--- src/rtl/uart_tx_arbiter.sv ---
// Shares one UART TX line between NUM_REQ transmitters with a guard gap between owners.
// Build option: define UART_ARB_ROUND_ROBIN_EN for round-robin arbitration (default fixed priority).
module uart_tx_arbiter #(
    parameter int NUM_REQ       = 3,
    parameter int CLK_FREQ_HZ   = 100_000_000,
    parameter int BAUD_RATE     = 115200,
    parameter int GAP_BITS      = 2,
    parameter int START_TIMEOUT = 1024
) (
    input  logic               clk,
    input  logic               rst_n,
    input  logic [NUM_REQ-1:0] req,
    input  logic [NUM_REQ-1:0] busy_in,
    input  logic [NUM_REQ-1:0] tx_in,
    output logic [NUM_REQ-1:0] grant,
    output logic [1:0]         owner_id,
    output logic               uart_tx,
    output logic               line_busy,
    output logic               timeout_err
);
    localparam int CLKS_PER_BIT = CLK_FREQ_HZ / BAUD_RATE;
    localparam int GAP_CYCLES   = GAP_BITS * CLKS_PER_BIT;
    localparam int IDX_W        = (NUM_REQ > 1) ? $clog2(NUM_REQ) : 1;
    localparam int TO_W         = (START_TIMEOUT > 0) ? $clog2(START_TIMEOUT + 1) : 1;
    localparam int GAP_W        = (GAP_CYCLES > 0) ? $clog2(GAP_CYCLES + 1) : 1;

    localparam logic [TO_W-1:0]  TO_LIMIT = TO_W'(START_TIMEOUT);
    localparam logic [GAP_W-1:0] GAP_LAST = GAP_W'((GAP_CYCLES > 0) ? GAP_CYCLES - 1 : 0);

    typedef enum logic [1:0] {
        ST_IDLE   = 2'd0,
        ST_GRANT  = 2'd1,
        ST_ACTIVE = 2'd2,
        ST_GAP    = 2'd3
    } state_t;

    state_t             r_state;
    state_t             w_state_nxt;
    logic [1:0]         r_owner;
    logic [1:0]         w_owner_nxt;
    logic [1:0]         w_win;
    logic [NUM_REQ-1:0] r_grant;
    logic [NUM_REQ-1:0] w_grant_nxt;
    logic [NUM_REQ-1:0] w_owner_oh;
    logic               r_timeout_err;
    logic               w_timeout;
    logic [TO_W-1:0]    r_to_cnt;
    logic [TO_W-1:0]    w_to_nxt;
    logic [TO_W-1:0]    w_to_inc;
    logic [GAP_W-1:0]   r_gap_cnt;
    logic [GAP_W-1:0]   w_gap_nxt;
    logic               w_own_req;
    logic               w_own_busy;
    logic               w_own_tx;
    logic               w_owns_line;

    // Only the owner's request/busy/serial bits are ever looked at.
    assign w_owner_oh  = {{(NUM_REQ-1){1'b0}}, 1'b1} << r_owner;
    assign w_own_req   = |(req & w_owner_oh);
    assign w_own_busy  = |(busy_in & w_owner_oh);
    assign w_own_tx    = |(tx_in & w_owner_oh);
    assign w_owns_line = (r_state == ST_GRANT) || (r_state == ST_ACTIVE);
    assign w_to_inc    = r_to_cnt + TO_W'(1);

`ifdef UART_ARB_ROUND_ROBIN_EN
    logic [1:0] r_rr_last;

    // Round-robin winner: nearest requester after the last owner (nearest offset assigned last).
    always_comb begin
        w_win = 2'd0;
        for (int k = NUM_REQ; k >= 1; k--) begin
            w_win = req[IDX_W'((int'(r_rr_last) + k) % NUM_REQ)] ?
                    2'((int'(r_rr_last) + k) % NUM_REQ) : w_win;
        end
    end

    // Round-robin pointer; starts at the top index so requester 0 wins first.
    always_ff @(posedge clk or negedge rst_n) begin
        if (!rst_n) begin
            r_rr_last <= 2'(NUM_REQ - 1);
        end else if ((r_state == ST_IDLE) && (|req)) begin
            r_rr_last <= w_win;
        end else begin
            r_rr_last <= r_rr_last;
        end
    end
`else
    // Fixed priority winner: lowest index with a request.
    always_comb begin
        w_win = 2'd0;
        for (int i = NUM_REQ - 1; i >= 0; i--) begin
            w_win = req[IDX_W'(i)] ? 2'(i) : w_win;
        end
    end
`endif

    // Next-state, counter and grant decode.
    always_comb begin
        w_state_nxt = r_state;
        w_owner_nxt = r_owner;
        w_timeout   = 1'b0;
        w_to_nxt    = {TO_W{1'b0}};
        w_gap_nxt   = {GAP_W{1'b0}};
        case (r_state)
            ST_IDLE: begin
                if (|req) begin
                    w_state_nxt = ST_GRANT;
                    w_owner_nxt = w_win;
                end else begin
                    w_state_nxt = ST_IDLE;
                end
            end
            ST_GRANT: begin
                if (w_own_busy) begin
                    w_state_nxt = ST_ACTIVE;
                end else if (!w_own_req) begin
                    w_state_nxt = ST_GAP;
                end else if (w_to_inc == TO_LIMIT) begin
                    w_state_nxt = ST_GAP;
                    w_timeout   = 1'b1;
                end else begin
                    w_to_nxt = w_to_inc;
                end
            end
            ST_ACTIVE: begin
                if (w_own_busy) begin
                    w_state_nxt = ST_ACTIVE;
                end else if (w_own_req) begin
                    w_state_nxt = ST_GRANT;
                end else begin
                    w_state_nxt = ST_GAP;
                end
            end
            ST_GAP: begin
                if (r_gap_cnt == GAP_LAST) begin
                    w_state_nxt = ST_IDLE;
                end else begin
                    w_gap_nxt = r_gap_cnt + GAP_W'(1);
                end
            end
            default: begin
                w_state_nxt = ST_IDLE;
            end
        endcase

        if ((w_state_nxt == ST_GRANT) || (w_state_nxt == ST_ACTIVE)) begin
            w_grant_nxt = {{(NUM_REQ-1){1'b0}}, 1'b1} << w_owner_nxt;
        end else begin
            w_grant_nxt = {NUM_REQ{1'b0}};
        end
    end

    // State, owner, grant, pulse and counter registers.
    always_ff @(posedge clk or negedge rst_n) begin
        if (!rst_n) begin
            r_state       <= ST_IDLE;
            r_owner       <= 2'd0;
            r_grant       <= {NUM_REQ{1'b0}};
            r_timeout_err <= 1'b0;
            r_to_cnt      <= {TO_W{1'b0}};
            r_gap_cnt     <= {GAP_W{1'b0}};
        end else begin
            r_state       <= w_state_nxt;
            r_owner       <= w_owner_nxt;
            r_grant       <= w_grant_nxt;
            r_timeout_err <= w_timeout;
            r_to_cnt      <= w_to_nxt;
            r_gap_cnt     <= w_gap_nxt;
        end
    end

    // The line idles high whenever nobody owns it, including during reset.
    assign uart_tx     = w_owns_line ? w_own_tx : 1'b1;
    assign grant       = r_grant;
    assign owner_id    = r_owner;
    assign line_busy   = (r_state != ST_IDLE);
    assign timeout_err = r_timeout_err;

endmodule
--- config.mk ---
export PLATFORM = asap7
export DESIGN_NAME = uart_tx_arbiter
export DESIGN_NICKNAME = d
export VERILOG_FILES = /design/src/rtl/uart_tx_arbiter.sv
export SDC_FILE = /design/constraint.sdc
export NUM_CORES = 1
export LEC_CHECK = 0
export ABC_CLOCK_PERIOD_IN_PS = 745
export BUFFER_PORTS_ARGS = -buffer_cell BUFx2_ASAP7_75t_R
export CAP_MARGIN = 20
export CORE_AREA = 1.5 1.5 9 9.2
export CORNER = TC
export DETAILED_ROUTE_END_ITERATION = 12
export DIE_AREA = 0 0 10.5 10.7
export PLACE_DENSITY = 0.68
export REMOVE_ABC_BUFFERS = 1
export SKIP_LAST_GASP = 1
export SYNTH_ARGS = -nofsm -noshare
export SYNTH_HDL_FRONTEND = slang
export SYNTH_SLANG_ARGS = --single-unit
--- constraint.sdc ---
# times in ps, capacitances in fF
create_clock -name clk -period 745 [get_ports clk]
set_input_delay 74.5 -clock clk [delete_from_list [all_inputs] [get_ports clk]]
set_output_delay 74.5 -clock clk [all_outputs]
set_load 10 [all_outputs]
After elaboration in Yosys (flattened, before gate mapping). Index checks and enable logic that the tools add are counted. W data, S select, Z words.

Register bits: 30. Logic and storage cells: 52. Output and inout port bits: 8. Input bits: 11.

Reductions and logical operators: 8. Add/sub/neg operators: 2. Shift operators: 2. Equal/unequal tests: 7. Bitwise operators: 3. Muxes and demuxes: 24.

Operators with widths (number): $mux W11 (6); $add A11 B1 Y11 const B (2); $eq A11 B11 Y1 const B (2); $mux W2 (10); $reduce_or A3 Y1 (4); $and A3 B3 Y3 (3); $pmux W2 S4 (1); $eq A2 B2 Y1 const B (3); $mux W1 (6); $shl A1 B2 Y3 const A (2); $eq A2 B1 Y1 const B (2); $mux W3 (1); $logic_not A2 Y1 (1); $logic_or A1 B1 Y1 (2); $reduce_bool A2 Y1 (1).

Longest topological paths before layout. Gate-level depths: netlist of run 1.

Word-level depth: 9. Gate-level depth with buffers: 7.

Least setup slack after synthesis of run 1. Ideal clock, no wire load.

Kind: register to register. From: reg r_to_cnt[0]. To: reg r_grant[2], in the netlist grant[2]. Stages on the path, launching flop included: 7. Setup slack: 405.1 ps. Arrival time: 320.3 ps. Path buffers: 0. Cells stage by stage: DFFASRHQNx1 OR5x1 OR4x1 OR4x1 AND3x2 NOR3x1 OA211x2.

Word-level cells in the longest chain between the ends: 9. Elaborated cells on any way between the ends: 10.

Ends and longest elaborated chain: start, declared (line 47) `logic [TO_W-1:0] r_to_cnt;`; start signal, assigned (line 160) `r_to_cnt <= {TO_W{1'b0}};`; start signal, assigned (line 167) `r_to_cnt <= w_to_nxt;`; $add A11 B1 Y11 (*) (line 63) `assign w_to_inc = r_to_cnt + TO_W'(1);`; $eq A11 B11 Y1 (*) (line 118) `end else if (w_to_inc == TO_LIMIT) begin`; $mux W2 (*) (line 118); $mux W2 (*) (line 116) `end else if (!w_own_req) begin`; $mux W2 (*) (line 114) `if (w_own_busy) begin`; $pmux W2 S4 (*) (line 104) `case (r_state)`; $eq A2 B1 Y1 / $eq A2 B2 Y1 (equally long branches) (line 146) `if ((w_state_nxt == ST_GRANT) || (w_state_nxt == ST_ACTIVE)) begin`; $logic_or A1 B1 Y1 (*) (line 146); $mux W3 (*) (line 146); via w_grant_nxt[2] (line 43) `logic [NUM_REQ-1:0] w_grant_nxt;`; end signal, assigned (line 158) `r_grant <= {NUM_REQ{1'b0}};`; end signal, assigned (line 165) `r_grant <= w_grant_nxt;`; end, declared (line 42) `logic [NUM_REQ-1:0] r_grant;`.

Mark *: on every way through the listed nets, which the timed path passes. The rest lies on a longest branch.

Final worst setup path of run 1.
From: reg r_state[1]. To: out uart_tx.

Word-level cells in the longest chain between the ends: 3. Elaborated cells on any way between the ends: 4.

Ends and longest elaborated chain: start, declared (line 37) `state_t r_state;`; start signal, assigned (line 163) `r_state <= w_state_nxt;`; $eq A2 B1 Y1 / $eq A2 B2 Y1 (equally long branches) (line 62) `assign w_owns_line = (r_state == ST_GRANT) || (r_state == ST_ACTIVE);`; $logic_or A1 B1 Y1 (*) (line 62); $mux W1 (*) (line 173) `assign uart_tx = w_owns_line ? w_own_tx : 1'b1;`; end, declared (line 17) `output logic uart_tx,`.

Every way passes the cells marked *; elsewhere a longest branch is shown, timed or not.

==> out/metrics.csv, run 1 <==
metric,value,unit
status,"complete, no violations",
Post-synth top cells,"30 x DFFASRHQNx1, 18 x AND3x1, 16 x NAND2x1",
global placement routability congestion,0.544,
Netlist Area Pre-Place,22.1,µm²
multi-input logic area,9.91,µm²
Max Cap Viol,0,
IO Pins,19,
Critical Path AT,288,ps
die boundary height,10.7,µm
Yosys top cell area share,0.516,
clk slew on worst S/H paths,30,ps
final setup fails,0,
die area,112,µm²
worst path required time,671,ps
clock sink count,30,
initial core utilization,0.392,
DR vias/cell,5.73,
fmax,2.76,GHz
1st-iter DRT viols,37,
#FFs+latches synth,30,
M4 wire length,20,µm
final instance count without filler cells,255,
ys flop type,DFFASRHQNx1,
most common cell in the netlist,DFFASRHQNx1,
combinational power share,0.052,
CP Capture Type,output pin,
final wirelength,346,µm
register area share after synthesis,0.516,
post_cts resized,0,
hold buffers post-CTS,0,
CTS tree,done,
postcts setup bufs,0,
Sw Ratio,0.280,
post-place setup slack,390,ps
Reg area,11.4,µm²
final critical path time including I/O delays and setup,363,ps
largest buffer count on any clock path,2,
Wirelength per Cell,1.36,µm
Clk pwr share,0.514,
root buffer cell,BUFx2,
final slew viol count,0,
CP Class,flip-flop to output pin,
Fillers,293,
Yosys top cell by area,DFFASRHQNx1,
Worst-Skew Late Latency,51,ps
htree depth,2,
WL M2,138,µm
share of layout cells above drive strength 1,0.281,
Flop pwr share,0.434,
Top Layer Used,M5,
synth top area cells,"DFFASRHQNx1 52%, AND3x1 7.1%, NAND2x1 6.3%",
Slew @ Worst Pin,130,ps
Setup TNS,0,ps
power per cell area,2470,nW/µm²
final period utilization,0.487,
hpwl dp,264,µm
"Cell Area, Placed",26.2,µm²
clk_skew,5.20,ps
Nets,209,
vias in the first global route,1367,
placed cell count,247,
total number of vias,1460,
Final Util,0.480,
Num CTS Buffers,5,
setup ws final,382,ps
ANT nets after route,0,
Hold WS,39.7,ps
leakage,19.8,nW
Synth async-reset ratio,1.00,
pin count of the biggest net entering global routing,31,
global-route usage over all layers,0.0410,
Post-Synthesis Cells,145,
peak supply drop,0.487,mV
Tot Pwr,0.0669,mW
# diodes,0,
first-pass iteration count of the detailed router,3,
relative slew slack,0.594,
crit path launch type,flip-flop,
total gr overflow,0,
Worst Hold Class,input pin to asynchronous set/reset pin,
M3 routed WL,166,µm
Final Hold Vio Count,0,
Synth Area per Inst,0.152,µm²
Switching Power,0.0187,mW
post-route cell area,27.0,µm²
core area,56.3,µm²
IO buf count,18,
drt drc,0,
Rows,28,
P&R area growth vs syn,22.5,%
yosys warns,1,
RSZ-0062 raised after global routing,no,
Synth cell types,25,
Crit Path Max Fanout,9,
Die X,10.5,µm
Pint,0.0481,mW
first-pass GRT wire length,592,µm
## per-layer routing
layer / up-vias / global-route usage
M1: 570 / -
M2: 811 / 0.0867
M3: 57 / 0.0786
M4: 22 / 0.0187
M5: 0 / 0.0170
M6: 0 / 0
M7: - / 0
## worst max-delay path: stages, from the launching register on
cell	delay [ps]
DFFASRHQNx1	82
NOR2x1	49
OR2x2	39
AO221x1	31
BUFx2	36
## state kept, by name, indices dropped and copies added, names as in the netlist
| name | cells |
|---|---|
| r_state | 2 |
| grant | 3 |
| owner_id | 2 |
| r_to_cnt | 11 |
| timeout_err | 1 |
| r_gap_cnt | 11 |
## placed cells by master (no fill, tap or decap)
| cell type | n |
|---|---|
| DFFASRHQNx1 | 30 |
| TIEHIx1 | 30 |
| BUFx2 | 24 |
| AND3x1 | 18 |
| NAND2x1 | 16 |
| INVx1 | 15 |
| AND2x2 | 11 |
| OR3x1 | 7 |
| OR4x1 | 6 |
| OR2x2 | 6 |
| OAI21x1 | 6 |
| AO21x1 | 5 |
| XOR2x2 | 5 |
| OA21x2 | 4 |
| AO221x1 | 2 |
| NOR3x1 | 2 |
| OA211x2 | 2 |
| NOR2x1 | 1 |
| AOI21x1 | 1 |
| AO22x1 | 1 |
| AO31x2 | 1 |
| OR5x1 | 1 |
| AND3x2 | 1 |
| AOI22x1 | 1 |
| AND4x1 | 1 |
| BUFx8 | 1 |
| BUFx10 | 1 |
## cell type report
cell class / count / share of cell area
clock buffer: 8 / 0.0302
inverter: 15 / 0.0243
multi-input combinational: 98 / 0.367
sequential: 30 / 0.421
tap: 56 / 0.0604
tie: 30 / 0.0486
timing repair buffer: 18 / 0.0486
## cells by family after synthesis
| family | count (synthesis) | synth area share |
|---|---|---|
| buffers and inverters | 16 | 0.0330 |
| and+or+nand+nor | 70 | 0.291 |
| other | 1 | 0.00198 |
| xor gates and xnor gates | 5 | 0.0364 |
| AOI/OAI and AO/OA | 23 | 0.122 |
| DFF | 30 | 0.516 |
## final timing paths
path / startpoint / end / slack, ps / cells past startpoint
worst min-delay path: rst_n / r_gap_cnt[4] / 40 / 1
min in group clk: req[0] / owner_id[0] / 57 / 3
worst min register to register: r_to_cnt[10] / r_to_cnt[10] / 64 / 2
max in group asynchronous: rst_n / owner_id[1] / 672 / 1
worst max-delay path: r_state[1] / uart_tx / 382 / 4
worst max register to register: r_to_cnt[0] / grant[0] / 383 / 6
## power by group through the flow
| stage | combinational (mW) | sequential [mW] | clock, mW |
|---|---|---|---|
| 2_1_floorplan | 0.00151 | 0.0301 | 0 |
| 3_3_place_gp | 0.00343 | 0.0301 | 0 |
| 3_5_place_dp | 0.00344 | 0.0301 | 0 |
| 4_1_cts | 0.00344 | 0.0290 | 0.0348 |
| 5_1_grt | 0.00374 | 0.0290 | 0.0368 |
| 6_report | 0.00346 | 0.0290 | 0.0344 |
No activity file was read; power rests on OpenSTA's default activity.
==> inputs of run 2 (changes only) <==
--- a/config.mk
+++ b/config.mk
@@ -5,7 +5,7 @@
 export SDC_FILE = /design/constraint.sdc
 export NUM_CORES = 1
 export LEC_CHECK = 0
-export ABC_CLOCK_PERIOD_IN_PS = 745
+export ABC_CLOCK_PERIOD_IN_PS = 350
 export BUFFER_PORTS_ARGS = -buffer_cell BUFx2_ASAP7_75t_R
 export CAP_MARGIN = 20
 export CORE_AREA = 1.5 1.5 9 9.2
==> constraint.sdc (replaced) <==
# times in ps, capacitances in fF
create_clock -name clk -period 350 [get_ports clk]
set_input_delay 35 -clock clk [delete_from_list [all_inputs] [get_ports clk]]
set_output_delay 35 -clock clk [all_outputs]
set_load 10 [all_outputs]
==> run 2 against run 1 <==
First-iteration DRC count shrank 46%. Routed wire length rose by 0.29%. Worst setup slack worse by 350 ps. Sequential power grew 110%. Combinational power is 110% higher. Critical path depth is the same. Clock skew up 0.18 ps.
==> out/metrics.csv, run 2 (synthesized netlist as in run 1, its figures left out) <==
metric,value,unit,change
status,"complete, no violations",,
Hold WS,0.702,ps,-39.0 ps
first-pass GRT wire length,593,µm,+0.17%
clk_skew,5.38,ps,+0.181 ps
CP Class,flip-flop to output pin,,
Crit Path Max Fanout,9,,unchanged
Slew @ Worst Pin,126,ps,-3.35 ps
cell count of the worst reg-to-reg path,6,,unchanged
Die X,10.5,µm,unchanged
Worst Hold Class,input pin to asynchronous set/reset pin,,
Rows,28,,unchanged
Num CTS Buffers,5,,unchanged
htree depth,2,,unchanged
pin count of the biggest net entering global routing,31,,unchanged
DR vias/cell,5.70,,-0.43%
power per cell area,5180,nW/µm²,+110%
CTS tree,done,,
final setup fails,0,,unchanged
drt drc,0,,unchanged
Worst-Skew Late Latency,52,ps,about the same
Wirelength per Cell,1.33,µm,-2.0%
M4 wire length,27,µm,+35%
core area,56.3,µm²,unchanged
global placement routability congestion,0.529,,-2.7%
final wirelength,347,µm,+0.29%
worst path required time,315,ps,-355 ps
Final Hold Vio Count,0,,unchanged
crit path from,r_state[1],,
ANT nets after route,0,,unchanged
Max Cap Viol,0,,unchanged
M3 routed WL,172,µm,+3.6%
die area,112,µm²,unchanged
flop2flop setup slack,29,ps,-354 ps
CP Capture Type,output pin,,
share of layout cells above drive strength 1,0.302,,+0.0210
Setup TNS,0,ps,unchanged
Nets,215,,+2.9%
hpwl dp,268,µm,+1.6%
# diodes,0,,unchanged
root buffer cell,BUFx2,,
final slew viol count,0,,unchanged
clock sink count,30,,unchanged
peak supply drop,2.09,mV,+330%
RSZ-0062 raised after global routing,no,,
first-pass iteration count of the detailed router,2,,-1
total number of vias,1488,,+1.9%
P&R area growth vs syn,24.9,%,
relative slew slack,0.605,,+0.0105
IO buf count,18,,unchanged
post_cts resized,0,,unchanged
crit path capture,uart_tx,,
final critical path time including I/O delays and setup,322,ps,
vias in the first global route,1493,,+9.2%
1st-iter DRT viols,20,,-46%
global-route usage over all layers,0.0403,,-0.000680
die boundary height,10.7,µm,unchanged
Critical Path AT,287,ps,about the same
initial core utilization,0.392,,unchanged
RR Endpoint,r_gap_cnt[10],,
final period utilization,0.920,,
crit path launch type,flip-flop,,
RR Startpoint,r_gap_cnt[1],,
total gr overflow,0,,unchanged
leakage,21.0,nW,+6.4%
fmax,3.10,GHz,
clk slew on worst S/H paths,30,ps,about the same
hold buffers post-CTS,0,,unchanged
"commonest cells after routing, fill and taps aside","30 x DFFASRHQNx1, 30 x TIEHIx1, 23 x BUFx2",,
IO Pins,19,,unchanged
postcts setup bufs,0,,unchanged
largest buffer count on any clock path,2,,unchanged
WL M2,126,µm,-8.7%
## run 2: report_power, final
group / internal, mW / total [mW] / switching (mW)
combinational: 0.00202 / 0.00736 / 0.00532
sequential: 0.0618 / 0.0618 / 0
clock: 0.0373 / 0.0735 / 0.0362
total: 0.101 / 0.143 / 0.0415
## run 2: routing by layer
layer	GRT usage	up-vias	share of wire
M6	0	0	0
M2	0.0807	810	0.36
M4	0.0140	21	0.078
M7	0	-	0
M5	0.0204	0	0.058
M1	-	582	-
M3	0.0819	75	0.50
## run 2: per-stage QoR
step	instances	power, mW	util	setup WS, ps	area, µm²
after global routing	261	0.148	0.489	16.6	27.6
after global placement	253	0.0713	0.474	38.8	26.7
after CTS	261	0.144	0.489	26.0	27.6
after floorplan	173	0.0672	-	10.1	23.3
final	261	0.143	0.489	27.9	27.6
after detailed placement	253	0.0713	0.474	34.9	26.7
## run 2: final cells by class
type / count / area [µm²]
clock inverters: 1 / 0.0875
multi-input cells: 98 / 9.91
flip-flops and latches: 30 / 11.4
repair buffers: 24 / 1.84
tie cells: 30 / 1.31
well taps: 56 / 1.63
clock buffers: 7 / 0.744
fillers: 291 / 28.8
inverters: 15 / 0.656
## run 2: worst min-delay path by stage
| stage | start | to | slack, ps | depth (start not counted) |
|---|---|---|---|---|
| finish | rst_n | r_gap_cnt[6] | 0.7 | 1 |
| floorplan | rst_n | grant[0] | 14 | 0 |
| CTS | rst_n | r_gap_cnt[2] | 0.9 | 1 |
| detailed placement | rst_n | r_gap_cnt[0] | 62 | 1 |
| global placement | rst_n | r_gap_cnt[0] | 62 | 1 |
| global route | rst_n | r_gap_cnt[2] | 1 | 1 |
## run 2: critical path, cell delays in order, from the launching register on
cell	delay [ps]
DFFASRHQNx1	82
NOR2x1	47
OR2x2	39
AO221x1	31
BUFx2	36
==> inputs of run 3 (changes only) <==
--- a/config.mk
+++ b/config.mk
@@ -6,13 +6,13 @@
 export NUM_CORES = 1
 export LEC_CHECK = 0
 export ABC_CLOCK_PERIOD_IN_PS = 350
-export BUFFER_PORTS_ARGS = -buffer_cell BUFx2_ASAP7_75t_R
 export CAP_MARGIN = 20
 export CORE_AREA = 1.5 1.5 9 9.2
 export CORNER = TC
 export DETAILED_ROUTE_END_ITERATION = 12
 export DIE_AREA = 0 0 10.5 10.7
-export PLACE_DENSITY = 0.68
+export DONT_BUFFER_PORTS = 1
+export PLACE_DENSITY = 0.65
 export REMOVE_ABC_BUFFERS = 1
 export SKIP_LAST_GASP = 1
 export SYNTH_ARGS = -nofsm -noshare
==> run 3 against run 2 <==
Clock-buffer cell count shrank 1. Worst setup slack worse by 1.3 ps. Critical endpoint is now r_gap_cnt[10]. Global-route usage is essentially flat. Critical path type is now flip-flop to flip-flop. Fmax shrank 0.39%.
==> out/metrics.csv, run 3 (synthesized netlist as in run 1, its figures left out) <==
metric,value,unit,change
status,"complete, no violations",,
DR vias/cell,5.77,,+1.2%
final critical path time including I/O delays and setup,323,ps,+1.27 ps
share of layout cells above drive strength 1,0.243,,-0.0591
first-pass iteration count of the detailed router,3,,+1
"commonest cells after routing, fill and taps aside","30 x DFFASRHQNx1, 30 x TIEHIx1, 18 x AND3x1",,
leakage,19.4,nW,-7.7%
P&R area growth vs syn,19.1,%,
root buffer cell,BUFx2,,
relative slew slack,0.601,,-0.00385
Critical Path AT,357,ps,+70 ps
final period utilization,0.924,,+0.00364
IO buf count,0,,-18
post-place setup slack,32.4,ps,-2.42 ps
Nets,201,,-6.5%
ANT nets after route,0,,unchanged
CTS tree,done,,
initial core utilization,0.392,,unchanged
vias in the first global route,1438,,-3.7%
CP Capture Type,flip-flop,,
flop2flop setup slack,27,ps,-3 ps
Crit Path Max Fanout,5,,-4
global placement routability congestion,0.545,,+2.9%
die boundary height,10.7,µm,unchanged
worst path required time,384,ps,+69 ps
total number of vias,1414,,-5.0%
htree depth,2,,unchanged
global-route usage over all layers,0.0405,,+0.000175
fmax,3.09,GHz,-0.39%
RR Startpoint,r_gap_cnt[1],,
Final Hold Vio Count,0,,unchanged
RSZ-0062 raised after global routing,no,,
total gr overflow,0,,unchanged
Worst Hold Class,input pin to asynchronous set/reset pin,,
cell count of the worst reg-to-reg path,6,,unchanged
final wirelength,354,µm,+2.0%
Worst-Skew Late Latency,49,ps,-2 ps
IO Pins,19,,unchanged
hold buffers post-CTS,2,,+2
Slew @ Worst Pin,128,ps,+1.23 ps
final setup fails,0,,unchanged
Rows,28,,unchanged
Num CTS Buffers,5,,unchanged
CP Class,flip-flop to flip-flop,,
1st-iter DRT viols,33,,+65%
Max Cap Viol,0,,unchanged
power per cell area,4670,nW/µm²,-9.8%
Wirelength per Cell,1.44,µm,+8.7%
core area,56.3,µm²,unchanged
postcts setup bufs,0,,unchanged
post_cts resized,0,,unchanged
die area,112,µm²,unchanged
clk_skew,4.91,ps,-0.472 ps
largest buffer count on any clock path,2,,unchanged
peak supply drop,1.21,mV,-42%
RR Endpoint,r_gap_cnt[10],,
Hold WS,1.36,ps,+0.657 ps
crit path launch type,flip-flop,,
first-pass GRT wire length,597,µm,+0.67%
final slew viol count,0,,unchanged
pin count of the biggest net entering global routing,31,,unchanged
setup ws final,26.7,ps,-1.27 ps
clk slew on worst S/H paths,28,ps,-2 ps
Die X,10.5,µm,unchanged
# diodes,0,,unchanged
hpwl dp,274,µm,+2.3%
clock sink count,30,,unchanged
Setup TNS,0,ps,unchanged
drt drc,0,,unchanged
-- run 3: through the flow --
step	total power, mW	cells	area, µm²	utilization
2_1_floorplan	0.0672	173	23.3	-
3_3_place_gp	0.0672	237	25.6	0.454
3_5_place_dp	0.0672	237	25.6	0.454
4_1_cts	0.124	245	26.3	0.466
5_1_grt	0.127	245	26.3	0.466
6_report	0.123	245	26.3	0.466
-- run 3: cell type report --
class                      count  area, µm²
tie                           30       1.31
clock buffer                   6      0.539
timing repair buffer          10      0.846
tap                           56       1.63
fill                         263       30.1
sequential                    30       11.4
multi-input combinational     98       9.91
inverter                      15      0.656
-- run 3: critical path, stage by stage, from the launching register on --
cell	delay (ps)
DFFASRHQNx1	78
OR4x1	55
OR3x1	40
OR2x2	34
OR4x1	45
XOR2x2	36
AND2x2	19
-- run 3: per-layer routing --
| metal | track usage | wire length (µm) | vias to the layer above |
|---|---|---|---|
| M7 | 0 | 0 | - |
| M6 | 0 | 0 | 0 |
| M5 | 0.0163 | 23 | 0 |
| M4 | 0.0172 | 20 | 19 |
| M3 | 0.0847 | 178 | 56 |
| M2 | 0.0789 | 132 | 787 |
| M1 | - | - | 552 |
-- run 3: power by group --
group          internal [mW]  switching [mW]
registers             0.0619               0
clock network         0.0241          0.0311
logic               0.000867         0.00467
-- run 3: worst max-delay path by stage --
stage | slack [ps] | to | startpoint | cells past startpoint
floorplan | 10 | grant[2] | r_to_cnt[0] | 6
global placement | 39 | grant[0] | r_to_cnt[2] | 6
detailed placement | 32 | r_gap_cnt[10] | r_gap_cnt[1] | 6
CTS | 28 | r_gap_cnt[10] | r_gap_cnt[1] | 6
global route | 19 | r_gap_cnt[10] | r_gap_cnt[1] | 6
finish | 27 | r_gap_cnt[10] | r_gap_cnt[1] | 6
